File: src/rtl/lif_pkg.sv
// Shared definitions for the LIF neuron and its spike consumers.
//   CNT_W_DEF     : default counter width for rate / ISI / window counters
//   BURST_THR_DEF : default window count at or above which a burst is flagged
//   mon_state_t   : spike_rate_monitor FSM states
//   sat_inc       : saturating increment, width-agnostic via a 32-bit carrier
package lif_pkg;

  localparam int unsigned CNT_W_DEF     = 8;
  localparam int unsigned BURST_THR_DEF = 4;

  typedef enum logic {
    IDLE = 1'b0,
    RUN  = 1'b1
  } mon_state_t;

  // Adds inc to value unless value already sits at max_value.
  // Callers zero-extend their counter into 32 bits and truncate the result.
  function automatic logic [31:0] sat_inc(input logic [31:0] value,
                                          input logic        inc,
                                          input logic [31:0] max_value);
    logic [31:0] result;
    result = value;
    if (inc && (value != max_value)) begin
      result = value + 32'd1;
    end
    return result;
  endfunction

endpackage

File: src/rtl/spike_edge_detect.sv
// Rising-edge detector for a spike level.
//   clk, rst    : clock, synchronous active-high reset
//   spike       : spike level from the neuron
//   spike_event : high in the cycle where spike rises (spike & ~previous spike)
// The previous-sample register runs every cycle regardless of any consumer
// state, so a spike already high when a consumer starts is not an event.
module spike_edge_detect (
  input  logic clk,
  input  logic rst,
  input  logic spike,
  output logic spike_event
);

  logic spike_q;

  always_ff @(posedge clk) begin
    if (rst) begin
      spike_q <= 1'b0;
    end else begin
      spike_q <= spike;
    end
  end

  assign spike_event = spike & ~spike_q;

endmodule

File: src/rtl/spike_rate_monitor.sv
// Spike rate / inter-spike-interval monitor.
//   clk, rst    : clock, synchronous active-high reset
//   en          : run enable; low returns to IDLE and drops the partial window
//   spike       : spike level; each rising edge is one event
//   window_len  : window length minus one, latched at each window start
//   rate        : event count of the last completed window
//   rate_valid  : one-cycle pulse with each new rate / burst
//   isi         : cycles between the last two events (saturating)
//   isi_valid   : one-cycle pulse with each new isi
//   burst       : rate >= BURST_THR
// All outputs are registers; rate, isi and burst only change on a window
// end, an event, or reset.
module spike_rate_monitor
  import lif_pkg::*;
#(
  parameter int unsigned CNT_W     = CNT_W_DEF,
  parameter int unsigned BURST_THR = BURST_THR_DEF
) (
  input  logic             clk,
  input  logic             rst,
  input  logic             en,
  input  logic             spike,
  input  logic [CNT_W-1:0] window_len,
  output logic [CNT_W-1:0] rate,
  output logic             rate_valid,
  output logic [CNT_W-1:0] isi,
  output logic             isi_valid,
  output logic             burst
);

  localparam logic [31:0] CNT_MAX = (32'd1 << CNT_W) - 32'd1;

  logic spike_event;

  spike_edge_detect u_edge (
    .clk         (clk),
    .rst         (rst),
    .spike       (spike),
    .spike_event (spike_event)
  );

  mon_state_t       state_q, state_d;
  logic [CNT_W-1:0] wcnt_q, wcnt_d;        // cycles left in window, 0 = last
  logic [CNT_W-1:0] cnt_q, cnt_d;          // events so far in this window
  logic [CNT_W-1:0] isi_cnt_q, isi_cnt_d;  // cycles since the last event
  logic             have_prev_q, have_prev_d;
  logic [CNT_W-1:0] rate_q, rate_d;
  logic             rate_valid_q, rate_valid_d;
  logic [CNT_W-1:0] isi_q, isi_d;
  logic             isi_valid_q, isi_valid_d;
  logic             burst_q, burst_d;
  logic [CNT_W-1:0] win_total;             // window count including this cycle

  always_ff @(posedge clk) begin
    if (rst) begin
      state_q      <= IDLE;
      wcnt_q       <= '0;
      cnt_q        <= '0;
      isi_cnt_q    <= '0;
      have_prev_q  <= 1'b0;
      rate_q       <= '0;
      rate_valid_q <= 1'b0;
      isi_q        <= '0;
      isi_valid_q  <= 1'b0;
      burst_q      <= 1'b0;
    end else begin
      state_q      <= state_d;
      wcnt_q       <= wcnt_d;
      cnt_q        <= cnt_d;
      isi_cnt_q    <= isi_cnt_d;
      have_prev_q  <= have_prev_d;
      rate_q       <= rate_d;
      rate_valid_q <= rate_valid_d;
      isi_q        <= isi_d;
      isi_valid_q  <= isi_valid_d;
      burst_q      <= burst_d;
    end
  end

  always_comb begin
    state_d      = state_q;
    wcnt_d       = wcnt_q;
    cnt_d        = cnt_q;
    isi_cnt_d    = isi_cnt_q;
    have_prev_d  = have_prev_q;
    rate_d       = rate_q;
    isi_d        = isi_q;
    burst_d      = burst_q;
    rate_valid_d = 1'b0;
    isi_valid_d  = 1'b0;
    win_total    = CNT_W'(sat_inc(32'(cnt_q), spike_event, CNT_MAX));

    case (state_q)
      IDLE: begin
        // Events seen while idle are ignored; a fresh window starts next cycle.
        if (en) begin
          state_d     = RUN;
          wcnt_d      = window_len;
          cnt_d       = '0;
          have_prev_d = 1'b0;
          isi_cnt_d   = '0;
        end
      end
      RUN: begin
        if (!en) begin
          state_d = IDLE;
        end else begin
          // An event on the last cycle belongs to the window that is closing.
          if (wcnt_q == '0) begin
            rate_d       = win_total;
            burst_d      = (32'(win_total) >= BURST_THR);
            rate_valid_d = 1'b1;
            cnt_d        = '0;
            wcnt_d       = window_len;
          end else begin
            cnt_d  = win_total;
            wcnt_d = wcnt_q - CNT_W'(1);
          end

          if (spike_event) begin
            if (have_prev_q) begin
              isi_d       = isi_cnt_q;
              isi_valid_d = 1'b1;
            end
            isi_cnt_d   = CNT_W'(1);
            have_prev_d = 1'b1;
          end else begin
            isi_cnt_d = CNT_W'(sat_inc(32'(isi_cnt_q), 1'b1, CNT_MAX));
          end
        end
      end
      default: state_d = IDLE;
    endcase
  end

  assign rate       = rate_q;
  assign rate_valid = rate_valid_q;
  assign isi        = isi_q;
  assign isi_valid  = isi_valid_q;
  assign burst      = burst_q;

endmodule

File: config.mk
export PLATFORM = ihp-sg13g2
export DESIGN_NAME = spike_rate_monitor
export DESIGN_NICKNAME = d
export VERILOG_FILES = /design/src/rtl/lif_pkg.sv /design/src/rtl/spike_edge_detect.sv /design/src/rtl/spike_rate_monitor.sv
export SDC_FILE = /design/constraint.sdc
export NUM_CORES = 1
export LEC_CHECK = 0
export BUFFER_PORTS_ARGS = -buffer_cell sg13g2_buf_2
export CORE_MARGIN = 20
export CORE_UTILIZATION = 40
export DETAILED_ROUTE_END_ITERATION = 12
export HOLD_SLACK_MARGIN = 0.12
export PLACE_DENSITY = 0.7
export REMOVE_ABC_BUFFERS = 1
export SYNTH_ARGS = -nofsm -noshare
export SYNTH_HDL_FRONTEND = slang
export SYNTH_SLANG_ARGS = --single-unit
File: constraint.sdc
create_clock -name clk -period 1.6 [get_ports clk]
set_clock_uncertainty 0.15 [all_clocks]
set_input_delay 0 -clock clk [delete_from_list [all_inputs] [get_ports clk]]
set_output_delay 0 -clock clk [all_outputs]
set_load 0.02 [all_outputs]
==> summary.txt <==
Outcome
  • Status: complete, no violations

STA
  • Fmax: 656 MHz
  • Slew Limit Fails: 0
  • Fin crit share: 95.3%
  • Min Tclk post-route: 1530 ps
  • Relative slew slack: 84.3%
  • Worst Max-Slew Pin Slew: 394 ps
  • RSZ-0062 raised after global routing: no
  • Max-fanout violation count: 0
  • Final setup viols: 0
  • Final Hold Fails: 0
  • Post-Route Setup TNS: 0 ps

Setup path
  • Kind of critical path: in2reg
  • Buffer and inverter count on the worst path: 5
  • CP Launch Type: input pin
  • CP Capture Type: register
  • Crit path largest cell delay: 380 ps
  • Req. time, crit path: 1570 ps
  • Worst Path Arrival: 1490 ps
  • Slowest cell on crit path: dlygate4sd3_1
  • Crit path max-delay family: buffers and inverters
  • Max FO, Critical Path: 8
  • CP Cell Sequence: dlygate4sd3_1 -> buf_2 -> buf_1 -> buf_1 -> nand4_1 -> nand3_1 -> a21oi_1 -> dlygate4sd3_1

Route
  • WL/cell: 21.4 um
  • DR vias: 2323
  • Vias per cell: 5.84
  • Starting DRT DRC Count: 118
  • DRC viols: 0
  • Post-DRT Antenna Nets: 0
  • Drt pass-1 iters: 4
  • Final wirelength: 8.53 mm

Logic synthesis
  • Simple-gate share of the synthesized area: 26.0%
  • Syn Inst Count: 292
  • Multiplexer share of the synthesized area: 3.26%
  • Largest family of logic cells by synthesized area: simple AND/OR/NAND/NOR gates
  • Synth cell types: 36
  • YS warnings: 1
  • Cell area after synthesis: 4620 um^2
  • Syn_area_per_cell: 15.8 um^2
  • Register area share after synthesis: 48.8%
  • Post-synthesis sequential element count: 46
  • Post-synthesis compound-gate area fraction: 15.9%
  • Top_reg_cell synth: dfrbpq_1
  • Xor and xnor area share after synthesis: 0%

Floorplanning
  • Initial Utilization: 42.3%
  • Die W: 147 um
  • N_taps: 0
  • Number of I/O pins: 31
  • Die height: 147 um
  • Core area: 10900 um^2
  • DIE AREA: 21700 um^2
  • Cell Rows: 27

CTS
  • Clock Sinks: 46
  • TritonCTS clock tree: built
  • Clock Tree Root: buf_4
  • Clock Path Buffers: 2
  • Reg clk slew, reported paths: 40 ps
  • CTS H-tree depth: 3
  • Clk Latency, worst-skew pair: 230 ps
  • CTS buffer count: 9

Global route
  • Overflow after GRT: 0
  • Vias in the first global route: 2252
  • Total track usage: 5.60%
  • Largest net degree at the start of global routing: 9
  • Initial antenna violation count: 0
  • First-pass GRT wire length: 13.8 mm

Finish
  • Final Util: 51.3%
  • Layout net count: 410
  • Layout fillers: 633
  • Area grow syn2layout: 21.2%
  • Layout cell share with drive strength beyond 1: 13.8%
  • Commonest cells after routing, fill and taps aside: dfrbpq_1 (46), tiehi (46), nand2_1 (36), a21oi_1 (36), buf_2 (31)
  • Antenna cells: 0

Pwr
  • Pwr per Cell Area: 402 nW/um^2
  • Worst vdd ir: 10.1 mV
  • Leak Pwr: 357 nW

Hold path
  • Hold WC Path Type: reg2reg

Placed design
  • Detailed placement HPWL: 6.40 mm
  • IO buf count: 30
  • Final GP Congestion: 0.475

Run
  • MaxCap Viol Count: 0
repair_timing:
| action | in CTS | in global routing |
|---|---|---|
| setup buffers | 0 | 3 |
| hold buffers | 13 | 0 |
| setup endpoints to repair | 0 | 2 |
| gates resized for setup | 0 | 2 |
| hold endpoints to repair | 28 | 0 |
state kept, by name, summed over array words and instances (netlist names):
signal	flops
u_edge.spike_q	1
rate	8
burst	1
rate_valid	1
state_q	1
wcnt_q	8
isi	8
cnt_q	8
isi_cnt_q	8
have_prev_q	1
isi_valid	1
logic make-up (layout without fill, tap and decap cells):
| group | after synthesis | after routing |
|---|---|---|
| mux | 8 | 8 |
| simple gates | 127 | 127 |
| other cells | 1 | 46 |
| compound gates | 74 | 74 |
| flops | 46 | 46 |
| buf+inv | 36 | 97 |
through the flow:
| stage | area, um^2 | worst slack, ps | hold WS [ps] | instances | power (mW) |
|---|---|---|---|---|---|
| after floorplan | 4770 | 60.4 | -97.3 | 319 | 1.72 |
| after global placement | 5200 | 193 | 39.4 | 371 | 1.78 |
| after detailed placement | 5200 | 149 | 39.5 | 371 | 1.78 |
| after CTS | 5560 | 22.2 | 149 | 395 | 2.25 |
| after global routing | 5600 | 4.93 | 164 | 398 | 2.32 |
| final | 5600 | 74.8 | 148 | 398 | 2.25 |
where the power goes:
group          total (mW)  internal, mW  switching [mW]
registers            1.60          1.58          0.0202
clock network       0.461         0.210           0.250
logic               0.187        0.0826           0.104
synthesized netlist by cell type, drive strengths merged (3+ instances only):
library cell  instances  share of area (%)
a21o                  7                1.9
a21oi                38                7.7
a221oi                4                1.3
and3                  3               0.82
and4                  3               0.94
buf                  18                3.8
dfrbpq               46                 49
inv                  18                2.1
mux2                  8                3.3
nand2                36                5.7
nand2b                4               0.90
nand3                12                2.4
nand3b                3               0.82
nand4                 7                1.6
nor2                 13                2.0
nor2b                 6                1.3
nor3                 23                4.8
nor4                  7                2.1
o21ai                23                4.5
or2                   4               0.82
or4                   3               0.94
layer usage:
metal   vias to the layer above  GRT usage [%]  routed length, um
Metal1                     1236              -                  -
Metal2                     1027           14.9               4750
Metal3                       60           8.16               3510
Metal4                        0          0.171                270
Metal5                        -              0                  0
worst paths after layout:
kind                                             start                      to  slack [ps]  cells past startpoint
worst max register to register  wcnt_q[3]$_SDFFE_PP0P_    rate[1]$_SDFFE_PP0P_         100                      4
worst min register to register    rate[5]$_SDFFE_PP0P_    rate[5]$_SDFFE_PP0P_         150                      2
worst max-delay path                                en  wcnt_q[7]$_SDFFE_PP0P_          70                      8
worst min-delay path              rate[5]$_SDFFE_PP0P_    rate[5]$_SDFFE_PP0P_         150                      2
final cells by class:
class                      count  area [um^2]  area share, %
sequential                    46         2250           40.2
multi-input combinational    209         2100           37.6
timing repair buffer          68          668           11.9
tie                           46          334           5.96
clock buffer                   9          131           2.33
inverter                      18         98.0           1.75
clock inverter                 2         10.9          0.194
worst min-delay path, stage by stage (launching register included):
cell and delay, ps:
dfrbpq_1 190, nand3_1 40, o21ai_1 40
No activity file was read; power rests on OpenSTA's default activity.
